This design was run with a modified .lib file in place of the original IHP SG13G2 PDK's. Gate delays, capacitances and power were changed (see the excerpt below), so these are not the results of the original IHP SG13G2. The PDK's .lef, .gds and wire RC files are unchanged.

`src/rtl/serial_link_pkg.sv`:
```
// -----------------------------------------------------------------------------
// serial_link_pkg
// Shared definitions for both ends of the shift-register serial link.
// Holds the 2-bit sel encoding, the receiver FSM state encodings and a small
// decode helper, so transmitter and receiver agree on one encoding.
// No ports (package).
// -----------------------------------------------------------------------------
package serial_link_pkg;

   typedef logic [1:0] sel_t;

   // Operation select shared with the transmitter
   localparam sel_t SEL_CLEAR = 2'b00;  // abort frame, clear overrun
   localparam sel_t SEL_LSB   = 2'b01;  // receive, least significant bit first
   localparam sel_t SEL_MSB   = 2'b10;  // receive, most significant bit first
   localparam sel_t SEL_HOLD  = 2'b11;  // freeze everything except ack

   // Receiver FSM states
   localparam logic [0:0] ST_IDLE  = 1'b0;
   localparam logic [0:0] ST_SHIFT = 1'b1;

   // True for the two select codes that accept serial bits
   function automatic logic sel_is_rx(input sel_t sel);
      return (sel == SEL_LSB) || (sel == SEL_MSB);
   endfunction

endpackage : serial_link_pkg

```
`src/rtl/rx_bit_counter.sv`:
```
// -----------------------------------------------------------------------------
// rx_bit_counter
// Counts bits taken within the current frame. Wraps to zero on the last bit
// of a word and flags that bit so the caller can complete the word on the
// same edge.
// Ports:
//   clock   in   rising-edge clock
//   reset   in   synchronous active-low reset
//   clr_i   in   force count to zero (frame abort)
//   en_i    in   a bit is taken this cycle
//   term_o  out  this enabled bit is the WIDTH-th bit of the frame
// -----------------------------------------------------------------------------
module rx_bit_counter
   import serial_link_pkg::*;
#(
   parameter int WIDTH = 16,
   localparam int CNT_W = $clog2(WIDTH + 1)
) (
   input  logic clock,
   input  logic reset,
   input  logic clr_i,
   input  logic en_i,
   output logic term_o
);

   localparam logic [CNT_W-1:0] CNT_ZERO = {CNT_W{1'b0}};
   localparam logic [CNT_W-1:0] CNT_ONE  = CNT_W'(1);
   localparam logic [CNT_W-1:0] CNT_LAST = CNT_W'(WIDTH - 1);

   logic [CNT_W-1:0] cnt_q;
   logic [CNT_W-1:0] cnt_d;

   assign term_o = en_i && (cnt_q == CNT_LAST);

   // Next count: clear wins, terminal bit wraps to zero, otherwise count up
   always_comb begin
      cnt_d = cnt_q;
      if (clr_i) begin
         cnt_d = CNT_ZERO;
      end else if (term_o) begin
         cnt_d = CNT_ZERO;
      end else if (en_i) begin
         cnt_d = cnt_q + CNT_ONE;
      end else begin
         cnt_d = cnt_q;
      end
   end

   // Count register with synchronous active-low reset
   always_ff @(posedge clock) begin
      if (!reset) begin
         cnt_q <= CNT_ZERO;
      end else begin
         cnt_q <= cnt_d;
      end
   end

endmodule : rx_bit_counter

```
`src/rtl/serial_word_receiver.sv`:
```
// -----------------------------------------------------------------------------
// serial_word_receiver
// Receive end of the shift-register serial link. Takes one bit per cycle in
// which ser_valid is high and sel selects a receive mode, reassembles WIDTH-bit
// words LSB-first or MSB-first, and presents each finished word on a registered
// bus with a one-cycle out_valid pulse and a pending/ack handshake.
// Ports:
//   clock      in   rising-edge clock
//   reset      in   synchronous active-low reset
//   ser_in     in   serial data bit
//   ser_valid  in   ser_in is valid this cycle
//   sel        in   00 clear/abort, 01 LSB-first, 10 MSB-first, 11 hold
//   out_ack    in   consumer accepts the word, clears pending
//   out        out  last completed word
//   out_valid  out  pulse: out was updated by the previous edge
//   pending    out  a word is held and not yet acknowledged
//   busy       out  frame in progress
//   overrun    out  sticky: word completed while the previous one was pending
// -----------------------------------------------------------------------------
module serial_word_receiver
   import serial_link_pkg::*;
#(
   parameter int WIDTH = 16
) (
   input  logic             clock,
   input  logic             reset,
   input  logic             ser_in,
   input  logic             ser_valid,
   input  logic [1:0]       sel,
   input  logic             out_ack,
   output logic [WIDTH-1:0] out,
   output logic             out_valid,
   output logic             pending,
   output logic             busy,
   output logic             overrun
);

   generate
      if (WIDTH < 2) begin : g_width_check
         $error("serial_word_receiver: WIDTH must be at least 2");
      end
   endgenerate

   localparam logic [WIDTH-1:0] WORD_ZERO = {WIDTH{1'b0}};

   logic [0:0]       state_q,   state_d;
   logic             dir_q,     dir_d;      // 1 = MSB-first
   logic [WIDTH-1:0] shreg_q,   shreg_d;
   logic [WIDTH-1:0] out_q,     out_d;
   logic             out_valid_q, out_valid_d;
   logic             pending_q, pending_d;
   logic             overrun_q, overrun_d;

   logic             take_s;
   logic             clr_s;
   logic             done_s;
   logic             dir_s;
   logic [WIDTH-1:0] base_s;
   logic [WIDTH-1:0] shifted_s;

   assign take_s = sel_is_rx(sel) && ser_valid;
   assign clr_s  = (sel == SEL_CLEAR);

   // The first bit of a frame latches the direction and starts from an empty
   // register; later bits use the latched direction so a mid-frame switch
   // between the two receive codes has no effect.
   assign dir_s  = (state_q == ST_IDLE) ? (sel == SEL_MSB) : dir_q;
   assign base_s = (state_q == ST_IDLE) ? WORD_ZERO : shreg_q;

   // Shift the incoming bit into the frame register in the selected order
   always_comb begin
      shifted_s = base_s;
      if (dir_s) begin
         shifted_s = {base_s[WIDTH-2:0], ser_in};
      end else begin
         shifted_s = {ser_in, base_s[WIDTH-1:1]};
      end
   end

   rx_bit_counter #(
      .WIDTH (WIDTH)
   ) u_bit_counter (
      .clock  (clock),
      .reset  (reset),
      .clr_i  (clr_s),
      .en_i   (take_s),
      .term_o (done_s)
   );

   // Next-state logic for FSM, frame register and output handshake registers
   always_comb begin
      state_d     = state_q;
      dir_d       = dir_q;
      shreg_d     = shreg_q;
      out_d       = out_q;
      out_valid_d = 1'b0;
      pending_d   = pending_q;
      overrun_d   = overrun_q;

      // Ack is honoured in every mode; a completion below re-arms pending
      if (out_ack) begin
         pending_d = 1'b0;
      end else begin
         pending_d = pending_q;
      end

      case (sel)
         SEL_CLEAR: begin
            state_d   = ST_IDLE;
            shreg_d   = WORD_ZERO;
            overrun_d = 1'b0;
         end
         SEL_LSB, SEL_MSB: begin
            if (ser_valid) begin
               dir_d   = dir_s;
               shreg_d = shifted_s;
               if (done_s) begin
                  state_d     = ST_IDLE;
                  out_d       = shifted_s;
                  out_valid_d = 1'b1;
                  pending_d   = 1'b1;
                  // Only an unacknowledged previous word is lost
                  if (pending_q && !out_ack) begin
                     overrun_d = 1'b1;
                  end else begin
                     overrun_d = overrun_q;
                  end
               end else begin
                  state_d = ST_SHIFT;
               end
            end else begin
               state_d = state_q;
            end
         end
         SEL_HOLD: begin
            state_d = state_q;
         end
         default: begin
            state_d = state_q;
         end
      endcase
   end

   // State and output registers with synchronous active-low reset
   always_ff @(posedge clock) begin
      if (!reset) begin
         state_q     <= ST_IDLE;
         dir_q       <= 1'b0;
         shreg_q     <= WORD_ZERO;
         out_q       <= WORD_ZERO;
         out_valid_q <= 1'b0;
         pending_q   <= 1'b0;
         overrun_q   <= 1'b0;
      end else begin
         state_q     <= state_d;
         dir_q       <= dir_d;
         shreg_q     <= shreg_d;
         out_q       <= out_d;
         out_valid_q <= out_valid_d;
         pending_q   <= pending_d;
         overrun_q   <= overrun_d;
      end
   end

   assign out       = out_q;
   assign out_valid = out_valid_q;
   assign pending   = pending_q;
   assign overrun   = overrun_q;
   assign busy      = (state_q == ST_SHIFT);

endmodule : serial_word_receiver

```
`config.mk`:
```
export PLATFORM = ihp-sg13g2
export DESIGN_NAME = serial_word_receiver
export DESIGN_NICKNAME = d
export VERILOG_FILES = /design/src/rtl/serial_link_pkg.sv /design/src/rtl/rx_bit_counter.sv /design/src/rtl/serial_word_receiver.sv
export SDC_FILE = /design/constraint.sdc
export NUM_CORES = 1
export LEC_CHECK = 0
export ABC_CLOCK_PERIOD_IN_PS = 3100
export BUFFER_PORTS_ARGS = -buffer_cell sg13g2_buf_2
export CAP_MARGIN = 10
export CORE_UTILIZATION = 50
export DETAILED_ROUTE_END_ITERATION = 12
export GPL_TIMING_DRIVEN = 0
export HOLD_SLACK_MARGIN = 0.08
export LIB_FILES = /design/modified/sg13g2_stdcell_typ_1p20V_25C.lib
export PLACE_DENSITY = 0.75
export SYNTH_ARGS = -nofsm -noshare
export SYNTH_HDL_FRONTEND = slang
export SYNTH_HIERARCHICAL = 1
export SYNTH_SLANG_ARGS = --single-unit
```
`constraint.sdc`:
```
create_clock -name clock -period 3.1 [get_ports clock]
set_input_delay 0.465 -clock clock [delete_from_list [all_inputs] [get_ports clock]]
set_output_delay 0.465 -clock clock [all_outputs]
set_load 0.01 [all_outputs]
```
`ihp-sg13g2_excerpts/config.mk`:
```
# From ihp-sg13g2/config.mk (excerpt)
# The design's config.mk overrides what is set with ?=.
export DONT_USE_CELLS += \
sg13g2_lgcp_1 \
sg13g2_sighold \
sg13g2_slgcp_1 \
sg13g2_dfrbp_2
export CORE_MARGIN ?= 17.5
export PLACE_DENSITY ?= 0.65
export MIN_ROUTING_LAYER    ?= Metal2
export MAX_ROUTING_LAYER    ?= Metal5
```
`ihp-sg13g2_excerpts/tech.lef`:
```
# From ihp-sg13g2/lef/sg13g2_tech.lef (excerpt)
LAYER Metal1
  TYPE ROUTING ;
  DIRECTION HORIZONTAL ;
  PITCH 0.42 ;
  WIDTH 0.16 ;
END Metal1
LAYER Metal2
  TYPE ROUTING ;
  DIRECTION VERTICAL ;
  PITCH 0.48 ;
  WIDTH 0.20 ;
END Metal2
LAYER Metal3
  TYPE ROUTING ;
  DIRECTION HORIZONTAL ;
  PITCH 0.42 ;
  WIDTH 0.20 ;
END Metal3
LAYER Metal4
  TYPE ROUTING ;
  DIRECTION VERTICAL ;
  PITCH 0.48 ;
  WIDTH 0.20 ;
END Metal4
LAYER Metal5
  TYPE ROUTING ;
  DIRECTION HORIZONTAL ;
  PITCH 0.42 ;
  WIDTH 0.20 ;
END Metal5
# From ihp-sg13g2/lef/sg13g2_stdcell.lef (excerpt)
SITE CoreSite
  CLASS CORE ;
  SIZE 0.48 BY 3.78 ;
END CoreSite
```
`ihp-sg13g2_excerpts/setRC.tcl`:
```
# From ihp-sg13g2/setRC.tcl (excerpt)
# Resistance in kohm and capacitance in pF, per um of wire. Final timing uses extracted values instead.
set_layer_rc -layer Metal2 -resistance 2.53519E-03 -capacitance 1.69121E-04
set_layer_rc -layer Metal3 -resistance 1.54329E-03 -capacitance 1.82832E-04
set_layer_rc -layer Metal4 -resistance 6.31424E-04 -capacitance 1.66454E-04
set_layer_rc -layer Metal5 -resistance 6.84051E-04 -capacitance 8.57431E-05
set_wire_rc -signal -resistance 2.07259E-03 -capacitance 1.73072E-04
set_wire_rc -clock -resistance 2.48603E-03 -capacitance 1.44812E-04
```
`ihp-sg13g2_excerpts/modified/cells.lib`:
```
/* Modified .lib (not the original IHP SG13G2 values) */
/* Excerpt of the modified library that the flow read. Cells: for some kinds of gate, the type with
   the most instances after synthesis. It also covers part of the worst setup path after layout.
   Delay tables are given for some arcs of that path, cut to the rows and columns near its slews and
   loads. Where several tables fit an arc's edges, the slowest sets its delay; tables that set no
   delay on this path are left out. The other tables are samples, cut to their first index points.
   Other cells, attributes and tables are omitted. */
/* /design/modified/sg13g2_stdcell_typ_1p20V_25C.lib (modified) */
library (sg13g2_stdcell_typ_1p20V_25C) {
  delay_model : table_lookup;
  capacitive_load_unit (1,pf);
  leakage_power_unit : "1pW";
  time_unit : "1ns";
  voltage_unit : "1V";
  input_threshold_pct_fall : 50;
  input_threshold_pct_rise : 50;
  nom_voltage : 1.2;
  output_threshold_pct_fall : 50;
  output_threshold_pct_rise : 50;
  slew_lower_threshold_pct_fall : 20;
  slew_lower_threshold_pct_rise : 20;
  slew_upper_threshold_pct_fall : 80;
  slew_upper_threshold_pct_rise : 80;
  power_lut_template (POWER_7x7ds1) {
    variable_1 : input_transition_time;
    variable_2 : total_output_net_capacitance;
  }
  lu_table_template (TIMING_DELAY_7x7ds1) {
    variable_1 : input_net_transition;
    variable_2 : total_output_net_capacitance;
  }
  power_lut_template (passive_POWER_7x1ds1) {
    variable_1 : input_transition_time;
  }
  cell (sg13g2_a21oi_1) {
    area : 9.072;
    cell_leakage_power : 60.6728;
    pin (Y) {
      direction : "output";
      function : "!((A1*A2)+B1)";
      max_capacitance : 0.3;
      timing () {
        related_pin : "B1";
        timing_sense : negative_unate;
        timing_type : combinational;
        when : "(A1 * !A2)";
        cell_rise (TIMING_DELAY_7x7ds1) {
          index_1 ("0.0186, 0.0966");
          index_2 ("0.001, 0.0234, 0.039");
          values ( \
            "0.0318613, 0.128075, 0.193291", \
            "0.0514614, 0.153446, 0.21884" \
          );
        }
      }
    }
    pin (A1) {
      direction : "input";
      capacitance : 0.00316462;
    }
    pin (A2) {
      direction : "input";
      capacitance : 0.00320196;
    }
    pin (B1) {
      direction : "input";
      capacitance : 0.0030222;
    }
  }
  cell (sg13g2_and2_1) {
    area : 9.072;
    cell_leakage_power : 64.6767;
    pin (X) {
      direction : "output";
      function : "(A*B)";
      max_capacitance : 0.3;
    }
    pin (A) {
      direction : "input";
      capacitance : 0.00277139;
    }
    pin (B) {
      direction : "input";
      capacitance : 0.00276437;
    }
  }
  cell (sg13g2_and3_1) {
    area : 12.7008;
    pin (X) {
      direction : "output";
      function : "(A*B*C)";
      max_capacitance : 0.3;
      timing () {
        related_pin : "B";
        timing_sense : positive_unate;
        timing_type : combinational;
        cell_rise (TIMING_DELAY_7x7ds1) {
          index_1 ("0.0186, 0.0966");
          index_2 ("0.001, 0.0234");
          values ( \
            "0.0911764, 0.160606", \
            "0.119399, 0.189491" \
          );
        }
      }
    }
    pin (A) {
      direction : "input";
      capacitance : 0.00276393;
    }
    pin (B) {
      direction : "input";
      capacitance : 0.00274071;
    }
    pin (C) {
      direction : "input";
      capacitance : 0.0027495;
    }
  }
  cell (sg13g2_buf_16) {
    area : 45.36;
    pin (X) {
      direction : "output";
      function : "A";
      max_capacitance : 4.8;
      timing () {
        related_pin : "A";
        timing_sense : positive_unate;
        timing_type : combinational;
        cell_rise (TIMING_DELAY_7x7ds1) {
          index_1 ("0.0186, 0.0966");
          index_2 ("0.001, 0.3744, 0.624");
          values ( \
            "0.0470145, 0.109151, 0.146163", \
            "0.0786324, 0.141772, 0.178705" \
          );
        }
      }
    }
    pin (A) {
      direction : "input";
      capacitance : 0.0136399;
    }
  }
  cell (sg13g2_buf_8) {
    area : 23.5872;
    cell_leakage_power : 387.906;
    pin (X) {
      direction : "output";
      function : "A";
      max_capacitance : 2.4;
      internal_power () {
        related_pin : "A";
        rise_power (POWER_7x7ds1) {
          index_1 ("0.0186, 0.0966");
          index_2 ("0.001, 0.1872");
          values ( \
            "0.0479778, 0.053465", \
            "0.0470327, 0.0508296" \
          );
        }
      }
    }
    pin (A) {
      direction : "input";
      capacitance : 0.00685262;
    }
  }
  cell (sg13g2_dfrbpq_1) {
    area : 48.9888;
    cell_leakage_power : 306.31;
    pin (Q) {
      direction : "output";
      function : "IQ";
      max_capacitance : 0.3;
      timing () {
        related_pin : "CLK";
        timing_sense : non_unate;
        timing_type : rising_edge;
        cell_rise (TIMING_DELAY_7x7ds1) {
          index_1 ("0.0186, 0.0966, 0.174");
          index_2 ("0.001, 0.0234");
          values ( \
            "0.0875347, 0.124071", \
            "0.108574, 0.145433", \
            "0.122949, 0.15974" \
          );
        }
      }
    }
    pin (CLK) {
      direction : "input";
      capacitance : 0.00301895;
      internal_power () {
        rise_power (passive_POWER_7x1ds1) {
          index_1 ("0.0186, 0.0966");
          values ( \
            "0.00983165, 0.00948784" \
          );
        }
      }
    }
    pin (D) {
      direction : "input";
      capacitance : 0.00154739;
    }
    pin (RESET_B) {
      direction : "input";
      capacitance : 0.00554446;
    }
    ff (IQ,IQN) {
      clear : "RESET_B'";
      clocked_on : "CLK";
      next_state : "D";
    }
  }
  cell (sg13g2_inv_1) {
    area : 5.4432;
    cell_leakage_power : 32.7617;
    pin (Y) {
      direction : "output";
      function : "!(A)";
      max_capacitance : 0.3;
      timing () {
        related_pin : "A";
        timing_sense : negative_unate;
        timing_type : combinational;
        cell_rise (TIMING_DELAY_7x7ds1) {
          index_1 ("0.0186, 0.0966");
          index_2 ("0.001, 0.0234");
          values ( \
            "0.0148066, 0.0611258", \
            "0.02868, 0.0917129" \
          );
        }
      }
    }
    pin (A) {
      direction : "input";
      capacitance : 0.0029248;
    }
  }
  cell (sg13g2_mux2_1) {
    area : 18.144;
    cell_leakage_power : 174.901;
    pin (X) {
      direction : "output";
      function : "(!S*A0)+(S*A1)";
      max_capacitance : 0.3;
      timing () {
        related_pin : "A0";
        timing_sense : positive_unate;
        timing_type : combinational;
        cell_rise (TIMING_DELAY_7x7ds1) {
          index_1 ("0.0186, 0.0966, 0.174");
          index_2 ("0.001, 0.0234, 0.039");
          values ( \
            "0.0754296, 0.142855, 0.185236", \
            "0.109336, 0.177079, 0.219553", \
            "0.13241, 0.201005, 0.243615" \
          );
        }
      }
      internal_power () {
        related_pin : "S";
        rise_power (POWER_7x7ds1) {
          index_1 ("0.0186, 0.0966");
          index_2 ("0.001, 0.0234, 0.039");
          values ( \
            "0.00635374, 0.00662016, 0.00663941", \
            "0.0062898, 0.00654271, 0.00658359" \
          );
        }
      }
    }
    pin (A0) {
      direction : "input";
      capacitance : 0.00244688;
    }
    pin (A1) {
      direction : "input";
      capacitance : 0.00253846;
    }
    pin (S) {
      direction : "input";
      capacitance : 0.00444427;
    }
  }
  cell (sg13g2_nand2_1) {
    area : 7.2576;
    cell_leakage_power : 30.8733;
    pin (Y) {
      direction : "output";
      function : "!(A*B)";
      max_capacitance : 0.3;
    }
    pin (A) {
      direction : "input";
      capacitance : 0.00219331;
    }
    pin (B) {
      direction : "input";
      capacitance : 0.00226337;
    }
  }
  cell (sg13g2_nand4_1) {
    area : 10.8864;
    pin (Y) {
      direction : "output";
      function : "!(A*B*C*D)";
      max_capacitance : 0.3;
      timing () {
        related_pin : "D";
        timing_sense : negative_unate;
        timing_type : combinational;
        cell_fall (TIMING_DELAY_7x7ds1) {
          index_1 ("0.0186, 0.0966, 0.174");
          index_2 ("0.001, 0.0234, 0.039");
          values ( \
            "0.0555807, 0.174796, 0.256904", \
            "0.072892, 0.19429, 0.27664", \
            "0.084755, 0.210002, 0.292712" \
          );
        }
      }
    }
    pin (A) {
      direction : "input";
      capacitance : 0.00218198;
    }
    pin (B) {
      direction : "input";
      capacitance : 0.00228786;
    }
    pin (C) {
      direction : "input";
      capacitance : 0.00230209;
    }
    pin (D) {
      direction : "input";
      capacitance : 0.0022795;
    }
  }
  cell (sg13g2_nor2_1) {
    area : 7.2576;
    cell_leakage_power : 51.4126;
    pin (Y) {
      direction : "output";
      function : "!(A+B)";
      max_capacitance : 0.3;
      timing () {
        related_pin : "B";
        timing_sense : negative_unate;
        timing_type : combinational;
        cell_rise (TIMING_DELAY_7x7ds1) {
          index_1 ("0.0186, 0.0966, 0.174");
          index_2 ("0.001, 0.0234");
          values ( \
            "0.0297727, 0.141023", \
            "0.0489874, 0.170678", \
            "0.0593663, 0.198617" \
          );
        }
      }
    }
    pin (A) {
      direction : "input";
      capacitance : 0.00307109;
    }
    pin (B) {
      direction : "input";
      capacitance : 0.00294825;
    }
  }
  cell (sg13g2_o21ai_1) {
    area : 9.072;
    cell_leakage_power : 49.3896;
    pin (Y) {
      direction : "output";
      function : "!((A1+A2)*B1)";
      max_capacitance : 0.3;
      timing () {
        related_pin : "A2";
        timing_sense : negative_unate;
        timing_type : combinational;
        cell_fall (TIMING_DELAY_7x7ds1) {
          index_1 ("0.0186, 0.0966, 0.174");
          index_2 ("0.001, 0.0234, 0.039");
          values ( \
            "0.0322444, 0.109612, 0.162245", \
            "0.0513038, 0.138368, 0.191681", \
            "0.0617225, 0.162075, 0.217915" \
          );
        }
      }
    }
    pin (A1) {
      direction : "input";
      capacitance : 0.00242752;
    }
    pin (A2) {
      direction : "input";
      capacitance : 0.00240523;
    }
    pin (B1) {
      direction : "input";
      capacitance : 0.00231093;
    }
  }
  cell (sg13g2_tiehi) {
    area : 7.2576;
    cell_leakage_power : 23.2264;
    pin (L_HI) {
      direction : "output";
      function : "1";
    }
  }
  cell (sg13g2_xor2_1) {
    area : 14.5152;
    cell_leakage_power : 110.89;
    pin (X) {
      direction : "output";
      function : "(A^B)";
      max_capacitance : 0.3;
      timing () {
        related_pin : "B";
        timing_sense : positive_unate;
        timing_type : combinational;
        when : "!A";
        cell_rise (TIMING_DELAY_7x7ds1) {
          index_1 ("0.0966, 0.174, 0.3294");
          index_2 ("0.001, 0.0234, 0.039");
          values ( \
            "0.0976819, 0.217889, 0.300342", \
            "0.117271, 0.237548, 0.319991", \
            "0.146192, 0.266764, 0.349404" \
          );
        }
      }
    }
    pin (A) {
      direction : "input";
      capacitance : 0.00586018;
    }
    pin (B) {
      direction : "input";
      capacitance : 0.00523832;
    }
  }
}
```
The following results are with the modified .lib, not the original.
* Cells and area after synthesis, for the excerpt's cell types *
cells by type
  cell type         number  area of all instances (um2)
  dfrbpq_1          42      2057.5
  nor2_1            21      152.4
  mux2_1            17      308.4
  a21oi_1           17      154.2
  and2_1            17      154.2
  nand2_1           17      123.4
  buf_8             7       165.1
  o21ai_1           7       63.5
  inv_1             4       21.8
  xor2_1            3       43.5
  buf_16            2       90.7
  nand4_1           2       21.8
  tiehi             2       14.5
  and3_1            1       12.7
  other types (14)  56      569.1
  all cells         215     3953.0

* Cell delays on the worst setup path of the routed design *
Loads are pin plus wire capacitance. Wire resistance can move a delay away from a plain table lookup.

launch
  path kind = input to register
  input arrival = 0.4650 ns

arcs
  cell type  arc      edges         wire delay to the input (ns)  input transition (ns)  fanout  output load (pF)  cell delay (ns)
  buf_16     A -> X   rise -> rise  0.0002                        0.0004                 2       0.0117            0.0414
  buf_1      A -> X   rise -> rise  0.0002                        0.0135                 8       0.0306            0.1115
  xor2_1     B -> X   rise -> rise  0.0002                        0.1093                 2       0.0077            0.1368
  and2_1     B -> X   rise -> rise  0.0000                        0.0810                 1       0.0086            0.1094
  buf_8      A -> X   rise -> rise  0.0001                        0.0435                 8       0.0462            0.0717
  buf_8      A -> X   rise -> rise  0.0009                        0.0302                 2       0.0093            0.0544
  buf_1      A -> X   rise -> rise  0.0001                        0.0158                 5       0.0244            0.0981
  and2_1     A -> X   rise -> rise  0.0003                        0.0886                 2       0.0091            0.1108
  nand4_1    D -> Y   rise -> fall  0.0001                        0.0461                 2       0.0083            0.1009
  nor2_1     B -> Y   fall -> rise  0.0001                        0.0839                 2       0.0081            0.0840
  and3_1     B -> X   rise -> rise  0.0000                        0.0769                 1       0.0075            0.1326
  buf_8      A -> X   rise -> rise  0.0000                        0.0443                 8       0.0551            0.0742
  buf_16     A -> X   rise -> rise  0.0024                        0.0340                 3       0.0128            0.0552
  buf_1      A -> X   rise -> rise  0.0000                        0.0151                 8       0.0405            0.1354
  o21ai_1    A2 -> Y  rise -> fall  0.0003                        0.1428                 1       0.0041            0.0706
  a21oi_1    B1 -> Y  fall -> rise  0.0000                        0.0396                 1       0.0029            0.0454

end of the path
  data arrival time = 1.9025 ns
  required time = 3.2097 ns
  setup slack = 1.3072 ns

The following results are with the modified .lib, not the original.
==> results.md <==
- Status: complete, no violations
- Post-CTS Resized: 0
- RSZ-0062 raised after global routing: false
- Critical Path RT: 3210 ps
- Hold path start: shreg_q[0]
- Setup ws final: 1310 ps
- Power per cell area: 226 nW/µm²
- Min Hold Slack: 171 ps
- Arrival @ worst endpoint: 1900 ps
- Die footprint: about 15,000 µm²
- Placed insts: 293
- Comb pwr share: between 6 and 7%
- HP Class: flip-flop to flip-flop
- R2R Setup Slk: 2090 ps
- Chip width: 124 µm
- Seq pwr share: 60.7%
- Row cnt: 23
- Synth area leader: dfrbpq_1
- Root buf cell: buf_4
- Initial DRC count: 67
- Initial antenna violation count: 0
- GPL Wtd Cong: 0.474
- I/O Buffers: 24
- Final hold viol count: 0
- Post-DR wirelength/cell: approximately 21 µm
- Final setup fails: 0
- First-pass GRT wire length: 10.8 mm
- Max-fanout violation count: 0
- # nets final: a little over 300
- Number of diodes: 0
- Final HPWL DP: 5.18 mm
- Worst Path Class, Setup: input port to flip-flop
- Seq cells post-synth: 42
- Leak: about 0.09 µW
- CP max FO: 8
- Die Height: 124 µm
- Fin crit share: 57.8%
- NetSw: 167 µW
- Leading post-synthesis cells by cell area: dfrbpq_1 52%, mux2_1 7.8%, a22oi_1 4.4%
- Area grow syn2layout: 20.9%
- Final non-filler cell total: around 310
- Vias in the first global route: 1,767
- DR vias: 1,654
- Internal power: between 900 and 1000 µW
- Syn_area_per_cell: roughly 18 µm²
- Tmin final: 1790 ps
- Worst R2R End: shreg_q[14]
- Post-CTS Hold Fix Bufs: 0
- Routed WL: approximately 6.6 mm
- Distinct cells, synth: 28
- Pre-CTS setup slack: 1140 ps
- 1st-pass router iterations: 4
- Worst Setup EP: out[15]
- Max-slew violation count: 0
- Clk slew on worst S/H paths: 40 ps
- VDD IR max: roughly 2.1 mV
- Maxcap violations: 0
- Clock Latency Late Sink: 180 ps
- Largest net degree at the start of global routing: 9
- Critical Path Source Type: input port
- Worst Tran Pin Value: 185 ps
- Net Sw Frac: 15.4%
- FF-to-FF path depth: 8
- Clk pwr share: around 33%
- # DRC: 0
- Critical path capture point type: flip-flop
- Post-route ant nets: 0
- Sequential fraction of the synthesis area: 52.1%
- CTS tree: done
- Core Box Area: 7680 µm²
- Commonest cells after routing, fill and taps aside: 42 x dfrbpq_1, 42 x tiehi, 27 x buf_2
- Total GRT Usage: 6.27%
- Worst R2R Start: dir_q
- Total gr overflow: 0
- Via-to-Cell Ratio: around 5.4
- Setup total negative slack: 0 ps
- # Post-CTS Setup Buffers: 0
- Tap cells: 0
- Synth Instances: 215
- Slew HR: 92.6%
- Fmax: 0.558 GHz
- CTS H-tree depth: 3
- Top-area cell type share of the netlist area: 52.1%
- Post-Syn Area: 3950 µm²
- Critical path startpoint: sel[0]
- Initial core utilization: between 50% and 60%
- Ports: 27
- Buffer depth of the longest clock path: 2
- Num CTS Buffers: 9
- Yosys warning count: 4
- Layout Skew: 9.52 ps
- Clock Sinks: 42
- Share of cells above drive strength 1: 17.5%
## worst min path at each step
| stage | to | cells past startpoint |
|---|---|---|
| 4_1_cts | shreg_q[0] | 2 |
| 3_5_place_dp | shreg_q[15] | 2 |
| 2_1_floorplan | shreg_q[15] | 2 |
| 5_1_grt | out[11] | 2 |
| 6_report | shreg_q[0] | 2 |
| 3_3_place_gp | shreg_q[0] | 2 |
## metrics by stage
stage | instance area (µm²) | utilization, % | total power [µW]
finish | 4780 | 62.3 | 1080
global route | 4780 | 62.3 | 1120
CTS | 4780 | 62.3 | 1090
detailed placement | 4560 | 59.4 | 730
global placement | 4460 | 58.1 | 725
floorplan | 4240 | - | 712
## metal layers
metal	GRT usage, %	vias up	wire, µm
Metal1	-	899	-
Metal2	15.7	727	3500
Metal3	10.1	28	2990
Metal4	0	0	125
Metal5	0	-	0
## synthesized netlist by cell type
cell      instances
dfrbpq_1         42
a21o_1            1
nor3_1            1
a22oi_1          16
a21oi_1          17
xnor2_1           2
nand4_1           2
xor2_1            3
and3_1            1
a21oi_2           1
mux2_1           17
inv_1             4
nand2b_1         16
and4_1            1
nor2_1           21
nor3_2            1
buf_8             7
nand3b_1          1
buf_4             1
buf_16            2
nand2_1          17
o21ai_1           7
buf_1             5
nor2b_1           4
buf_2             3
tiehi             2
and2_1           17
nand3_1           3
## area by class of cell
| class | count | area, µm² |
|---|---|---|
| buffer | 18 | 334 |
| clock buffer | 15 | 218 |
| fill | 412 | 2900 |
| inverter | 4 | 21.8 |
| multi-input combinational | 149 | 1530 |
| sequential | 42 | 2060 |
| tie | 42 | 305 |
| timing repair buffer | 38 | 319 |
## state kept, by name, summed over array words and instances, names as in the netlist
name	cells
busy	1
dir_q	1
out	16
out_valid	1
overrun	1
pending	1
shreg_q	16
u_bit_counter/cnt_q	5
## logic make-up (layout without fill, tap and decap cells)
| family | count (synthesis) | after routing | share of synthesized area [%] |
|---|---|---|---|
| XOR/XNOR | 5 | 5 | 1.84 |
| AO/OA/AOI/OAI | 42 | 42 | 10.6 |
| multiplexers | 17 | 17 | 7.80 |
| buffers and inverters | 22 | 75 | 9.00 |
| AND/OR/NAND/NOR | 85 | 85 | 18.4 |
| flip-flops | 42 | 42 | 52.1 |
| other | 2 | 42 | 0.367 |
## critical path, cell delays in order
cell     delay [ps]
buf_16           40
buf_1           110
xor2_1          140
and2_1          110
buf_8            70
buf_8            50
buf_1           100
and2_1          110
nand4_1         100
nor2_1           80
and3_1          130
buf_8            70
buf_16           60
buf_1           140
o21ai_1          70
a21oi_1          50
## power by group through the flow
| stage | clock [µW] | sequential [µW] | combinational (µW) |
|---|---|---|---|
| 5_1_grt | 387 | 657 | 73.1 |
| 2_1_floorplan | 0 | 665 | 47.7 |
| 3_3_place_gp | 0 | 665 | 60.3 |
| 6_report | 359 | 657 | 66.9 |
| 4_1_cts | 362 | 657 | 65.9 |
| 3_5_place_dp | 0 | 665 | 65.6 |
(Power assumes the default switching activity.)
